--- config.mk ---
export PLATFORM = ihp-sg13g2
export DESIGN_NAME = mem_access_seq_flat
export DESIGN_NICKNAME = d
export VERILOG_FILES = /design/src/rtl/mem_access_seq_if.sv /design/src/rtl/mem_access_seq.sv /design/src/flat_wrapper.sv
export SDC_FILE = /design/constraint.sdc
export NUM_CORES = 1
export LEC_CHECK = 0
export BUFFER_PORTS_ARGS = -buffer_cell sg13g2_buf_2
export CAP_MARGIN = 10
export CORE_MARGIN = 20
export CORE_UTILIZATION = 48
export DETAILED_ROUTE_END_ITERATION = 8
export GPL_TIMING_DRIVEN = 1
export PLACE_DENSITY = 0.76
export SLEW_MARGIN = 30
export SYNTH_ARGS = -nofsm -noshare
export SYNTH_HDL_FRONTEND = slang
export SYNTH_SLANG_ARGS = --single-unit
export TNS_END_PERCENT = 30
--- constraint.sdc ---
create_clock -name CLK -period 1.3 [get_ports CLK]
set_clock_uncertainty 0.2 [all_clocks]
set_input_delay 0.13 -clock CLK [delete_from_list [all_inputs] [get_ports CLK]]
set_output_delay 0.13 -clock CLK [all_outputs]
set_load 0.05 [all_outputs]
--- src/rtl/mem_access_seq_if.sv ---
// Load/store sequencer bus: instruction fields and per-target ready in,
// stall, strobes, writeback select, size/sign and fault report out.
interface mem_access_seq_if #(
  parameter int N_TGT = 2,
  parameter int TW    = 1
);
  logic [6:0]       OPCODE;
  logic [2:0]       FUNCT3;
  logic [1:0]       ADDR;
  logic [TW-1:0]    TGT;
  logic [N_TGT-1:0] RDY;
  logic             HOLD;
  logic [N_TGT-1:0] RREQ;
  logic [N_TGT-1:0] CWE;
  logic [TW:0]      CMUXSEL;
  logic [2:0]       LIM;
  logic             SIGNED;
  logic             ERR;
  logic [1:0]       ERR_CODE;

  modport master (
    input  OPCODE, FUNCT3, ADDR, TGT, RDY,
    output HOLD, RREQ, CWE, CMUXSEL, LIM, SIGNED, ERR, ERR_CODE
  );

  modport slave (
    output OPCODE, FUNCT3, ADDR, TGT, RDY,
    input  HOLD, RREQ, CWE, CMUXSEL, LIM, SIGNED, ERR, ERR_CODE
  );
endinterface

--- src/rtl/mem_access_seq.sv ---
// Load/store sequencer: stalls the pipeline, strobes one of N_TGT memory targets,
// waits for that target's ready (with optional timeout) and selects writeback.
module mem_access_seq #(
  parameter int N_TGT   = 2,
  parameter int TW      = 1,
  parameter int TIMEOUT = 255,
  parameter int CW      = 8
) (
  input  logic             CLK,
  input  logic             RST,
  mem_access_seq_if.master bus
);

  localparam logic [6:0]  OP_LOAD     = 7'b0000011;
  localparam logic [6:0]  OP_STORE    = 7'b0100011;
  localparam logic [1:0]  EC_MISALIGN = 2'd1;
  localparam logic [1:0]  EC_TIMEOUT  = 2'd2;
  localparam logic [TW:0] N_TGT_W     = (TW+1)'(N_TGT);

  typedef enum logic [1:0] {
    S_IDLE  = 2'd0,
    S_ISSUE = 2'd1,
    S_WAIT  = 2'd2,
    S_FAULT = 2'd3
  } state_e;

  state_e           state_q, state_d;
  logic             hold_q, hold_d;
  logic [N_TGT-1:0] rreq_q, rreq_d;
  logic [N_TGT-1:0] cwe_q, cwe_d;
  logic [TW:0]      cmuxsel_q, cmuxsel_d;
  logic             err_q, err_d;
  logic [1:0]       err_code_q, err_code_d;
  logic [CW-1:0]    cnt_q, cnt_d;
  logic [2:0]       funct3_q, funct3_d;
  logic [TW-1:0]    tgt_q, tgt_d;
  logic             is_load_q, is_load_d;

  logic             is_ld, is_st, is_mem;
  logic             misaligned, tgt_bad;
  logic [N_TGT-1:0] tgt_onehot;
  logic             rdy_sel;
  logic             timeout_hit;
  logic             cnt_max;

  // Instruction decode on the live (unlatched) fields.
  always_comb begin
    is_ld      = (bus.OPCODE == OP_LOAD);
    is_st      = (bus.OPCODE == OP_STORE);
    is_mem     = is_ld | is_st;
    misaligned = ((bus.FUNCT3[1:0] == 2'b01) && bus.ADDR[0]) ||
                 ((bus.FUNCT3[1:0] == 2'b10) && (bus.ADDR != 2'b00));
    tgt_bad    = ({1'b0, bus.TGT} >= N_TGT_W);
  end

  always_comb begin
    tgt_onehot = '0;
    rdy_sel    = 1'b0;
    for (int t = 0; t < N_TGT; t++) begin
      if (bus.TGT == TW'(t)) tgt_onehot[t] = 1'b1;
      if (tgt_q == TW'(t))   rdy_sel       = bus.RDY[t];
    end
  end

  always_comb begin
    timeout_hit = (TIMEOUT != 0) && (cnt_q == CW'(TIMEOUT - 1));
    cnt_max     = &cnt_q;
  end

  // State and output registers, updated on the falling edge like the controller.
  always_ff @(negedge CLK or posedge RST) begin
    if (RST) begin
      state_q    <= S_IDLE;
      hold_q     <= 1'b0;
      rreq_q     <= '0;
      cwe_q      <= '0;
      cmuxsel_q  <= '0;
      err_q      <= 1'b0;
      err_code_q <= 2'd0;
      cnt_q      <= '0;
      funct3_q   <= 3'd0;
      tgt_q      <= '0;
      is_load_q  <= 1'b0;
    end else begin
      state_q    <= state_d;
      hold_q     <= hold_d;
      rreq_q     <= rreq_d;
      cwe_q      <= cwe_d;
      cmuxsel_q  <= cmuxsel_d;
      err_q      <= err_d;
      err_code_q <= err_code_d;
      cnt_q      <= cnt_d;
      funct3_q   <= funct3_d;
      tgt_q      <= tgt_d;
      is_load_q  <= is_load_d;
    end
  end

  always_comb begin
    state_d = state_q;
    case (state_q)
      S_IDLE: begin
        if (is_mem) state_d = (misaligned || tgt_bad) ? S_FAULT : S_ISSUE;
      end
      S_ISSUE: state_d = S_WAIT;
      S_WAIT: begin
        // Ready is checked before the timeout so a coincident ready wins.
        if (rdy_sel)          state_d = S_IDLE;
        else if (timeout_hit) state_d = S_FAULT;
      end
      S_FAULT: state_d = S_IDLE;
      default: state_d = S_IDLE;
    endcase
  end

  always_comb begin
    hold_d     = hold_q;
    rreq_d     = '0;
    cwe_d      = '0;
    cmuxsel_d  = cmuxsel_q;
    err_d      = 1'b0;
    err_code_d = err_code_q;
    cnt_d      = cnt_q;
    funct3_d   = funct3_q;
    tgt_d      = tgt_q;
    is_load_d  = is_load_q;
    case (state_q)
      S_IDLE: begin
        hold_d    = 1'b0;
        cmuxsel_d = '0;
        if (is_mem) begin
          hold_d = 1'b1;
          if (misaligned) begin
            err_d      = 1'b1;
            err_code_d = EC_MISALIGN;
          end else if (tgt_bad) begin
            err_d      = 1'b1;
            err_code_d = EC_TIMEOUT;
          end else begin
            rreq_d    = is_ld ? tgt_onehot : '0;
            cwe_d     = is_st ? tgt_onehot : '0;
            funct3_d  = bus.FUNCT3;
            tgt_d     = bus.TGT;
            is_load_d = is_ld;
          end
        end
      end
      S_ISSUE: begin
        cnt_d = '0;
      end
      S_WAIT: begin
        if (rdy_sel) begin
          hold_d    = 1'b0;
          cmuxsel_d = is_load_q ? ({1'b0, tgt_q} + (TW+1)'(1)) : '0;
        end else if (timeout_hit) begin
          err_d      = 1'b1;
          err_code_d = EC_TIMEOUT;
        end else if (!cnt_max) begin
          cnt_d = cnt_q + CW'(1);
        end
      end
      S_FAULT: begin
        hold_d = 1'b0;
      end
      default: begin
        hold_d = 1'b0;
      end
    endcase
  end

  assign bus.HOLD     = hold_q;
  assign bus.RREQ     = rreq_q;
  assign bus.CWE      = cwe_q;
  assign bus.CMUXSEL  = cmuxsel_q;
  assign bus.ERR      = err_q;
  assign bus.ERR_CODE = err_code_q;

  // Size and sign follow the latched access, not the live instruction.
  assign bus.LIM    = (funct3_q[1:0] == 2'b00) ? 3'd0 :
                      (funct3_q[1:0] == 2'b01) ? 3'd1 : 3'd3;
  assign bus.SIGNED = is_load_q && (funct3_q != 3'b100) && (funct3_q != 3'b101);

endmodule

--- src/flat_wrapper.sv ---
// flat-port wrapper written by rule: the top's interface ports become plain ports
module mem_access_seq_flat 
#(
  parameter int N_TGT   = 2,
  parameter int TW      = 1,
  parameter int TIMEOUT = 255,
  parameter int CW      = 8
)
  (CLK, RST, bus_OPCODE, bus_FUNCT3, bus_ADDR, bus_TGT, bus_RDY, bus_HOLD, bus_RREQ, bus_CWE, bus_CMUXSEL, bus_LIM, bus_SIGNED, bus_ERR, bus_ERR_CODE);
  mem_access_seq_if #(.N_TGT(N_TGT), .TW(TW)) bus_i ();
  input  logic CLK;
  input  logic RST;
  input wire logic [$bits(bus_i.OPCODE)-1:0] bus_OPCODE;
  input wire logic [$bits(bus_i.FUNCT3)-1:0] bus_FUNCT3;
  input wire logic [$bits(bus_i.ADDR)-1:0] bus_ADDR;
  input wire logic [$bits(bus_i.TGT)-1:0] bus_TGT;
  input wire logic [$bits(bus_i.RDY)-1:0] bus_RDY;
  output wire logic [$bits(bus_i.HOLD)-1:0] bus_HOLD;
  output wire logic [$bits(bus_i.RREQ)-1:0] bus_RREQ;
  output wire logic [$bits(bus_i.CWE)-1:0] bus_CWE;
  output wire logic [$bits(bus_i.CMUXSEL)-1:0] bus_CMUXSEL;
  output wire logic [$bits(bus_i.LIM)-1:0] bus_LIM;
  output wire logic [$bits(bus_i.SIGNED)-1:0] bus_SIGNED;
  output wire logic [$bits(bus_i.ERR)-1:0] bus_ERR;
  output wire logic [$bits(bus_i.ERR_CODE)-1:0] bus_ERR_CODE;
  assign bus_i.OPCODE = bus_OPCODE;
  assign bus_i.FUNCT3 = bus_FUNCT3;
  assign bus_i.ADDR = bus_ADDR;
  assign bus_i.TGT = bus_TGT;
  assign bus_i.RDY = bus_RDY;
  assign bus_HOLD = bus_i.HOLD;
  assign bus_RREQ = bus_i.RREQ;
  assign bus_CWE = bus_i.CWE;
  assign bus_CMUXSEL = bus_i.CMUXSEL;
  assign bus_LIM = bus_i.LIM;
  assign bus_SIGNED = bus_i.SIGNED;
  assign bus_ERR = bus_i.ERR;
  assign bus_ERR_CODE = bus_i.ERR_CODE;
  mem_access_seq #(.N_TGT(N_TGT), .TW(TW), .TIMEOUT(TIMEOUT), .CW(CW)) u_core (.CLK(CLK), .RST(RST), .bus(bus_i));
endmodule
# Word-level counts from Yosys, hierarchy flattened

Cells that the tools add are included.

Output and inout port bits: 14
Word-level logic and storage cells: 90
Bits in registers: 25

Reduce and logical (&&, ||, !) cells: 18
Eq/ne operators: 19
Bitwise logic cells: 2
$add $sub $neg: 2
Multiplexer cells: 38

Operators by type and width:

| kind                                                             | number |
|---|---|
| 2-bit two-way mux                                                | 19 |
| 8-bit two-way mux                                                | 3 |
| 8-bit one-hot mux with 2 select lines                            | 1 |
| 1-bit two-way mux                                                | 9 |
| 8-bit by 1-bit adder with 8-bit output (second input constant)   | 1 |
| 8-bit == test (second input constant)                            | 1 |
| 2-bit by 1-bit != test with 1-bit output (second input constant) | 4 |
| 2-bit one-hot mux with 2 select lines                            | 2 |
| 2-bit one-hot mux with 4 select lines                            | 1 |
| 8-bit AND reduction                                              | 1 |
| 7-bit by 2-bit == test with 1-bit output (second input constant) | 1 |
| 7-bit by 6-bit == test with 1-bit output (second input constant) | 1 |
| 2-bit by 1-bit == test with 1-bit output (second input constant) | 3 |
| 2-bit == test (second input constant)                            | 3 |
| 2-bit != test (second input constant)                            | 3 |
| 3-bit != test (second input constant)                            | 2 |
| 2-bit AND reduction                                              | 3 |
| 2-bit nonzero test                                               | 3 |
| 5-bit AND reduction                                              | 1 |
| 1-bit logical AND                                                | 4 |
| 2-bit logical NOT                                                | 2 |
| 4-bit AND reduction                                              | 1 |
| 3-bit two-way mux                                                | 1 |
| 3-bit by 1-bit != test with 1-bit output (second input constant) | 1 |
| other kinds (8)                                                  | 8 |

# Longest topological paths before layout

Gate-level depths: netlist of the first run.

Depth after elaboration: 6
Mapped depth: 7

==> impl_metrics.yaml, run 1 <==
worst_setup_path:
  worstSetupStartpoint: "bus_OPCODE[6]"
  crit_fanout: 6
  crit_chain: "buf_8 -> or4_1 -> or4_1 -> or2_2 -> mux2_1"
  arrival_ps: 960
  path_buf_inv: 1
  crit_slowest_cell: "or4_1"
  r2r-start: "u_core.tgt_q$_DFFE_NP0P_"
  cpMostUsedCell: "or4_1"
  cp_data_required_time_ps: 570
  start_kind: "input pin"
  path_delay_family: "simple AND/OR/NAND/NOR gates"
  setup.worst_path.end_class: "flip-flop"
  max_stage_delay_ps: 220
  critPathKind: "in -> reg"
pwr:
  pwr-share-clk_pct: 20.0
  switchingPower_mw: 0.576
  p_leak_nw: 94.5
  power.total_mw: 2.15
  p_per_area_nw_per_um2: 629
  p_sw_share_pct: 26.8
  seqPwrFrac_pct: 58.7
  peakVddDrop_uv: 6070
  p_int_mw: 1.57
  combPwrFrac_pct: 21.4
outcome:
  status: "complete, but fails checks"
  failed_checks: "negative setup slack"
floorplan:
  start_util_pct: 52.2
  die_area_um2: 12000
  io_pins: 31
  num_rows: 17
  die_y_um: 110
  die_x_um: 110
  n_tap_cell: 0
  core_region_area_um2: 4440
route:
  wirelength_um: 5270
  drcViolationCount: 0
  viasPerCell: 5.41
  drt-initial-drc-count: 75
  metal4_length_um: 162
  wl_metal2_um: 3080
  num_vias: 1261
  ant_nets: 0
  firstDrtPassIters: 4
  wl_metal3_um: 2020
  routedWlPerCell_um: 22.6
job:
  max_cap_viol_count: 0
placed_design:
  dp_hpwl_um: 3730
  place_congestion: 0.552
  placed_area_um2: 2840
  place_ws_ps: -620
  numPortBuffers: 29
cells_and_area:
  drive_gt1_share_pct: 28.3
  areaGrowthSynthToFinish_pct: 47.4
  layout.cells.most_common: "inv_1"
  final_nets: 249
  final_cell_mix: "inv_1 (40), buf_1 (35), buf_2 (26)"
  stdcell_area_um2: 3420
  n_antenna_cell: 0
  fin_util_pct: 77.0
sta:
  worst_slack_ps: -386
  worst_hold_slack_ps: 137
  finalSetupViolations: 38
  relSlewSlack_pct: 91.7
  tightest_slew_ps: 208
  hold_violations: 0
  rsz0062_at_grt: "yes"
  slew_viol_final: 0
  drv_fanout: 0
yosys:
  syn_avg_cell_area_um2: 17.6
  synth_flop_cell: "dfrbpq_1"
  yosys_warnings: 1
  ys_seq_elements: 25
  syn_inst: 132
  syn_area_um2: 2320
  ys_seq_area_share_pct: 52.8
  synth.distinct_cells: 28
  syn-num-nets: 149
clock_tree:
  cts_tree: "done"
  clk-insertion-delay-late_ps: 250
  root_buffer: "buf_2"
  htreeDepth: 2
  cts_sinks: 25
  clk_path_buf_depth: 2
  clk_pin_slew_worst_paths_ps: 30
  cts_buffers: 5
worst_hold_path:
  min_from: "u_core.bus.ERR_CODE[0]$_DFFE_NP0P_"
  min_path_type: "reg -> reg"
global_route:
  grt_max_degree: 9
  antenna_found_initial: 0
  grt_pass1_vias: 1213
  grt_first_pass_wirelength_um: 8120
  grt_use_total_pct: 6.18
  overflow: 0
-- flip-flops by register name, summed over array words and instances, names as in the netlist --
register,flops
u_core.bus.ERR_CODE,2
u_core.bus.CMUXSEL,2
u_core.bus.RREQ,2
u_core.tgt_q,1
u_core.bus.HOLD,1
u_core.cnt_q,8
u_core.bus.CWE,2
u_core.state_q,2
u_core.bus.ERR,1
u_core.is_load_q,1
u_core.funct3_q,3
-- cell usage after synthesis, types with 2 or more instances --
cell	instances	area, um^2
nand2b_1	3	27.2
nand3_1	4	36.3
buf_1	4	29.0
nor3_1	7	63.5
nor2_1	5	36.3
buf_4	2	29.0
and4_1	3	43.5
nor2b_1	2	18.1
or2_1	4	36.3
o21ai_1	9	81.6
a21o_1	2	25.4
nand2_1	10	72.6
inv_1	14	76.2
dfrbpq_1	25	1220
nand3b_1	3	38.1
nand4_1	5	54.4
mux2_1	12	218
a21oi_1	6	54.4
or4_1	2	29.0
and3_1	2	25.4
-- cell type report --
| type | count | area, um^2 |
|---|---|---|
| clock inverter | 28 | 152 |
| inverter | 13 | 72.6 |
| tie | 1 | 7.26 |
| sequential | 25 | 1240 |
| timing repair buffer | 77 | 934 |
| fill | 181 | 1020 |
| clock buffer | 5 | 45.4 |
| multi-input combinational | 84 | 971 |
-- worst register-to-register path, stage delays in order, from the launching register on --
cell and delay (ps):
dfrbpq_1 190, or2_1 120, a221oi_1 130, buf_2 140
buf_1 80, mux2_1 160, or2_1 110
-- path summary, 6_finish.rpt --
path	endpoint	slack, ps	cells past startpoint
max in group asynchronous	u_core.bus.HOLD$_DFFE_NP0P_	80	3
min reg2reg	u_core.bus.ERR_CODE[0]$_DFFE_NP0P_	140	1
max reg2reg	u_core.cnt_q[4]$_DFFE_NP0P_	40	6
max	u_core.funct3_q[0]$_DFFE_NP0P_	-390	5
min	u_core.bus.ERR_CODE[0]$_DFFE_NP0P_	140	1
min in group asynchronous	u_core.bus.RREQ[0]$_DFF_NP0_	700	3
-- stage by stage --
stage | setup TNS [ps] | instances
after floorplan | -18450 | 132
after global placement | -16620 | 195
after detailed placement | -17450 | 195
after CTS | -10480 | 233
after global routing | -11840 | 233
final | -10660 | 233
-- timing repair --
action / CTS / global route
gates resized for setup: 48 / 7
setup endpoints to repair: 38 / 38
setup buffers: 6 / 1
gates cloned: 0 / 0
pin swaps: 6 / 1
hold buffers: 0 / 0
-- power groups by stage --
stage | combinational [mW] | clock, mW | sequential, mW
6_report | 0.459 | 0.429 | 1.26
5_1_grt | 0.491 | 0.500 | 1.27
4_1_cts | 0.451 | 0.427 | 1.26
3_5_place_dp | 0.387 | 0.0852 | 1.26
3_3_place_gp | 0.367 | 0.0852 | 1.26
2_1_floorplan | 0.212 | 0.0852 | 1.29
-- metal layers --
layer   vias to the layer above  global-route usage, %  part of all wire (%)
Metal2                      558                   17.0                    59
Metal1                      670                      -                     -
Metal3                       33                   8.78                    38
Metal4                        0                      0                   3.1
Metal5                        -                      0                     0
-- cells by family (layout without fill, tap and decap cells) --
group / after synthesis / in the layout / share of synthesized area [%]
buffers and inverters: 22 / 123 / 7.19
AO/OA/AOI/OAI: 19 / 19 / 8.05
XOR/XNOR: 1 / 1 / 0.625
flip-flops: 25 / 25 / 52.8
other: 1 / 1 / 0.313
multiplexers: 12 / 12 / 9.38
AND/OR/NAND/NOR: 52 / 52 / 21.7
(Power assumes the default switching activity.)
==> inputs of run 2 (changes only) <==
BUFFER_PORTS_ARGS = not set   (was -buffer_cell sg13g2_buf_2)
CAP_MARGIN = 20   (was 10)
CORE_UTILIZATION = 55   (was 48)
DONT_BUFFER_PORTS = 1   (was not set)
==> run 2 against run 1 <==
Compared with the run above: the run still ends with negative setup slack unresolved; critical path depth shrank 2; count of clock-buffer cells in the layout is the same; sequential cell count is the same; register-to-register slack lost 50 ps; final area shrank 6.9%; wire length grew 4.0%; first-iteration DRC count grew 33%; via count shrank 2.1%; critical endpoint is now bus_SIGNED; largest cell class unchanged.
==> impl_metrics.yaml, run 2 (synthesis results as in run 1) <==
outcome:
  status: "complete, but fails checks"
  failed_checks: "negative setup slack"
cells_and_area:
  stdcell_count: 204
  fillCellCount: 142
  n_antenna_cell: 0
  final_nets: 220
  multiInputGateArea_um2: 991
  largest_registers: "u_core.cnt_q x8, u_core.funct3_q x3"
  drive_gt1_share_pct: 27.5
  areaGrowthSynthToFinish_pct: 37.1
  largest_register: "u_core.cnt_q"
  stdcell_area_um2: 3180
  largest_reg_flops: 8
  layout.cells.most_common: "inv_1"
  final_cell_mix: "inv_1 (39), buf_1 (23), buf_8 (16)"
  register_area_um2: 1240
clock_tree:
  cts_buffers: 5
  clk_pin_slew_worst_paths_ps: 40
  hold_buffers: 0
  cts_sinks: 25
  cts_tree: "done"
  clk_path_buf_depth: 2
  htreeDepth: 2
  root_buffer: "buf_2"
  clk-insertion-delay-late_ps: 250
worst_setup_path:
  arrival_ps: 1310
  cp_data_required_time_ps: 970
  critPathKind: "reg -> out"
  setup.worst_path.end_class: "primary output"
  crit_fanout: 3
  start_kind: "flip-flop"
route:
  routedWlPerCell_um: 26.9
  ant_nets: 0
  drt-initial-drc-count: 100
  drcViolationCount: 0
  num_vias: 1235
  viasPerCell: 6.05
  wirelength_um: 5480
  firstDrtPassIters: 4
global_route:
  antenna_found_initial: 0
  overflow: 0
  busiest_layer: "Metal2"
  grt_max_degree: 9
  grt_use_total_pct: 7.34
  grt_pass1_vias: 1180
  metal3_usage_pct: 9.64
  grt_first_pass_wirelength_um: 8500
  grt_util_metal2_pct: 21.2
  grt_use_metal4_pct: 0.136
sta:
  worst_slack_ps: -345
  tightest_slew_ps: 187
  finalSetupViolations: 38
  slew_viol_final: 0
  drv_fanout: 0
  relSlewSlack_pct: 92.5
  rsz0062_at_grt: "yes"
  hold_violations: 0
placed_design:
  dpl.cell_count: 168
  placed_area_um2: 2810
  numPortBuffers: 0
  dp_hpwl_um: 3640
  place_congestion: 0.562
pwr:
  p_per_area_nw_per_um2: 674
  p_leak_nw: 73.4
  peakVddDrop_uv: 4010
  power.total_mw: 2.14
floorplan:
  num_rows: 16
  die_y_um: 105
  n_tap_cell: 0
  start_util_pct: 59.7
  core_region_area_um2: 3890
  die_area_um2: 11000
  die_x_um: 105
  io_pins: 31
job:
  max_cap_viol_count: 0
worst_hold_path:
  min_path_type: "reg -> reg"
[run 2: changes by cell type in the layout (fill, tap and decap cells not counted), moves of 2 or more]
cell | previous run | this run
nor3_1 | 6 | 3
buf_4 | 3 | 1
nor3_2 | 1 | 4
dfrbpq_2 | 7 | 11
buf_1 | 35 | 23
buf_2 | 26 | 12
nand2_1 | 8 | 10
nand2_2 | 2 | 0
dfrbpq_1 | 18 | 14
[run 2: layout make-up]
cell class / instances / area share, %
flip-flops and latches: 25 / 39.1
multi-input cells: 84 / 31.1
repair buffers: 48 / 21.0
clock inverters: 28 / 4.79
inverters: 13 / 2.34
clock buffers: 5 / 1.43
tie cells: 1 / 0.228
[run 2: final timing paths]
kind	slack [ps]	endpoint	from	depth (start not counted)
max in group asynchronous	140	u_core.bus.CMUXSEL[1]$_DFFE_NP0P_	RST	2
setup reg to reg	-10	u_core.cnt_q[1]$_DFFE_NP0P_	u_core.state_q[1]$_DFFE_NP0P_	7
hold reg to reg	120	u_core.cnt_q[7]$_DFFE_NP0P_	u_core.cnt_q[7]$_DFFE_NP0P_	2
hold / removal	120	u_core.cnt_q[7]$_DFFE_NP0P_	u_core.cnt_q[7]$_DFFE_NP0P_	2
min in group asynchronous	680	u_core.funct3_q[1]$_DFFE_NP0P_	RST	2
setup / recovery	-340	bus_SIGNED	u_core.funct3_q[1]$_DFFE_NP0P_	3
[run 2: power by group]
| part | switching, mW | internal, mW | total (mW) |
|---|---|---|---|
| clock | 0.293 | 0.144 | 0.437 |
| combinational | 0.241 | 0.199 | 0.441 |
| sequential | 0.0577 | 1.21 | 1.27 |
[run 2: what timing repair did]
item                                    CTS  global route
endpoints found under the hold margin     0             0
pin swaps                                11             4
setup buffers                             2             2
endpoints found under the setup margin   38            38
resized for setup                        25             8
[run 2: critical path, stage by stage, from the launching register on]
cell	delay, ps
dfrbpq_2	190
inv_2	30
a21oi_2	90
buf_8	100
[run 2: through the flow]
| stage | TNS, ps | utilization, % | setup WS [ps] | hold WS (ps) |
|---|---|---|---|---|
| floorplan | -18450 | - | -529 | 79.2 |
| global placement | -13360 | 72.2 | -520 | 95.2 |
| detailed placement | -14050 | 72.2 | -570 | 104 |
| CTS | -8800 | 80.2 | -355 | 113 |
| finish | -9220 | 81.8 | -345 | 117 |
| global route | -9800 | 81.8 | -388 | 136 |
[run 2: per-layer routing]
metal	vias up	routed length, um
Metal5	-	25
Metal4	2	316
Metal3	57	2010
Metal2	566	3120
Metal1	610	-
==> inputs of run 3 (changes only) <==
CORE_UTILIZATION = 57   (was 55)
CTS_BUF_LIST = sg13g2_buf_4   (was not set)
PLACE_DENSITY = 0.79   (was 0.76)
==> run 3 against run 2 <==
Compared with the run above: the flow still finishes with violations (negative setup slack); non-clock buffer count is the same; critical path depth grew 3; highest routed layer is now Metal4; sequential power is essentially flat; total power grew 3.9%; setup slack lost 11 ps; final area shrank 2.2%; die area shrank 2.2%; critical path type is now in -> reg; first-iteration DRC count grew 51%; global-route usage grew 0.11 points; sequential share of layout area grew 0.71 points.
==> impl_metrics.yaml, run 3 (synthesis results as in run 1) <==
outcome:
  status: "complete, but fails checks"
  failed_checks: "negative setup slack"
worst_setup_path:
  setup.worst_path.end_class: "flip-flop"
  critPathKind: "in -> reg"
  arrival_ps: 890
  path_buf_inv: 2
  r2r-start: "u_core.tgt_q$_DFFE_NP0P_"
  crit_chain: "nand2b_1 -> a221oi_1 -> buf_2 -> buf_1 -> a21oi_2 -> mux2_1"
  r2r_setup_slack_ps: -10
  start_kind: "input pin"
  reg2regPathDepth: 6
  cp_data_required_time_ps: 530
  path_delay_family: "buffers and inverters"
  crit_slowest_cell: "a221oi_1"
  r2r-end: "u_core.cnt_q[1]$_DFFE_NP0P_"
  max_stage_delay_ps: 200
  crit_fanout: 8
route:
  drcViolationCount: 0
  routedWlPerCell_um: 26.4
  firstDrtPassIters: 4
  viasPerCell: 6.28
  ant_nets: 0
  num_vias: 1281
  wirelength_um: 5390
  drt-initial-drc-count: 151
sta:
  drv_fanout: 0
  finalSetupViolations: 38
  rsz0062_at_grt: "yes"
  hold_violations: 0
  relSlewSlack_pct: 92.8
  worst_slack_ps: -356
  slew_viol_final: 0
  tightest_slew_ps: 181
pwr:
  peakVddDrop_uv: 9160
  p_per_area_nw_per_um2: 716
  power.total_mw: 2.23
  p_leak_nw: 77.5
cells_and_area:
  largest_register: "u_core.cnt_q"
  final_nets: 220
  fillCellCount: 117
  n_antenna_cell: 0
  largest_registers: "u_core.cnt_q x8, u_core.funct3_q x3"
  stdcell_area_um2: 3110
  final_cell_mix: "inv_1 (41), buf_1 (23), dfrbpq_1 (17)"
  layout.cells.most_common: "inv_1"
  largest_reg_flops: 8
  drive_gt1_share_pct: 22.5
  areaGrowthSynthToFinish_pct: 34.1
global_route:
  overflow: 0
  grt_pass1_vias: 1263
  antenna_found_initial: 0
  grt_max_degree: 9
  grt_first_pass_wirelength_um: 8600
  grt_use_total_pct: 7.45
clock_tree:
  clk_pin_slew_worst_paths_ps: 30
  root_buffer: "buf_4"
  htreeDepth: 2
  cts_buffers: 5
  hold_buffers: 0
  cts_sinks: 25
  clk-insertion-delay-late_ps: 210
  clk_path_buf_depth: 2
  cts_tree: "done"
floorplan:
  start_util_pct: 60.6
  die_area_um2: 10800
  die_y_um: 104
  n_tap_cell: 0
  num_rows: 16
  io_pins: 31
  die_x_um: 104
  core_region_area_um2: 3830
worst_hold_path:
  worstHoldEndpoint: "u_core.cnt_q[7]$_DFFE_NP0P_"
  min_from: "u_core.cnt_q[7]$_DFFE_NP0P_"
  min_path_type: "reg -> reg"
  hold_depth: 2
placed_design:
  numPortBuffers: 0
  place_congestion: 0.580
  placed_area_um2: 2780
  dp_hpwl_um: 3560
  place_ws_ps: -567
job:
  max_cap_viol_count: 0
run 3: metal layers:
metal / vias up / wire, um / global-route usage (%)
Metal3: 72 / 2230 / 10.5
Metal1: 613 / - / -
Metal5: - / 0 / 0
Metal4: 0 / 420 / 0.0911
Metal2: 596 / 2740 / 20.5
run 3: worst max path at each step:
stage	cells after the start	slack [ps]	from	end
after floorplan	4	-530	bus_OPCODE[6]	u_core.tgt_q$_DFFE_NP0P_
after global placement	4	-520	bus_OPCODE[6]	u_core.tgt_q$_DFFE_NP0P_
after detailed placement	4	-570	bus_OPCODE[6]	u_core.tgt_q$_DFFE_NP0P_
after CTS	4	-330	bus_OPCODE[6]	u_core.funct3_q[1]$_DFFE_NP0P_
after global routing	4	-410	bus_OPCODE[6]	u_core.bus.RREQ[1]$_DFF_NP0_
final	6	-360	bus_RDY[1]	u_core.cnt_q[1]$_DFFE_NP0P_
run 3: tightest hold or removal path: stages (launching register included):
cell	delay, ps
dfrbpq_1	190
o21ai_1	50
o21ai_1	60
run 3: where the power goes:
part	internal (mW)	switching, mW	total, mW
Sequential	1.21	0.0719	1.28
Combinational	0.191	0.228	0.419
Clock	0.210	0.320	0.530
Total	1.61	0.620	2.23
run 3: timing repair:
| item | 4_1_cts | 5_1_grt |
|---|---|---|
| resized for setup | 18 | 6 |
| setup buffers | 2 | 4 |
| pin swaps | 7 | 3 |
| gates cloned | 0 | 0 |
| setup endpoints to repair | 38 | 38 |
run 3: per-stage QoR:
step / std cells / setup TNS (ps) / hold slack [ps] / utilization, %
6_report: 204 / -10020 / 140 / 81.2
5_1_grt: 204 / -11230 / 168 / 81.2
4_1_cts: 201 / -9180 / 127 / 80.1
3_5_place_dp: 167 / -14630 / 113 / 72.5
3_3_place_gp: 167 / -13200 / 95.1 / 72.5
2_1_floorplan: 132 / -18450 / 79.2 / -
run 3: cell type report:
class	instances	area, um^2	area share [%]
Multi-Input combinational cell	84	956	30.7
Clock inverter	28	152	4.90
Timing Repair Buffer	48	613	19.7
Sequential cell	25	1240	39.8
Tie cell	1	7.26	0.233
Inverter	13	70.8	2.27
Clock buffer	5	72.6	2.33
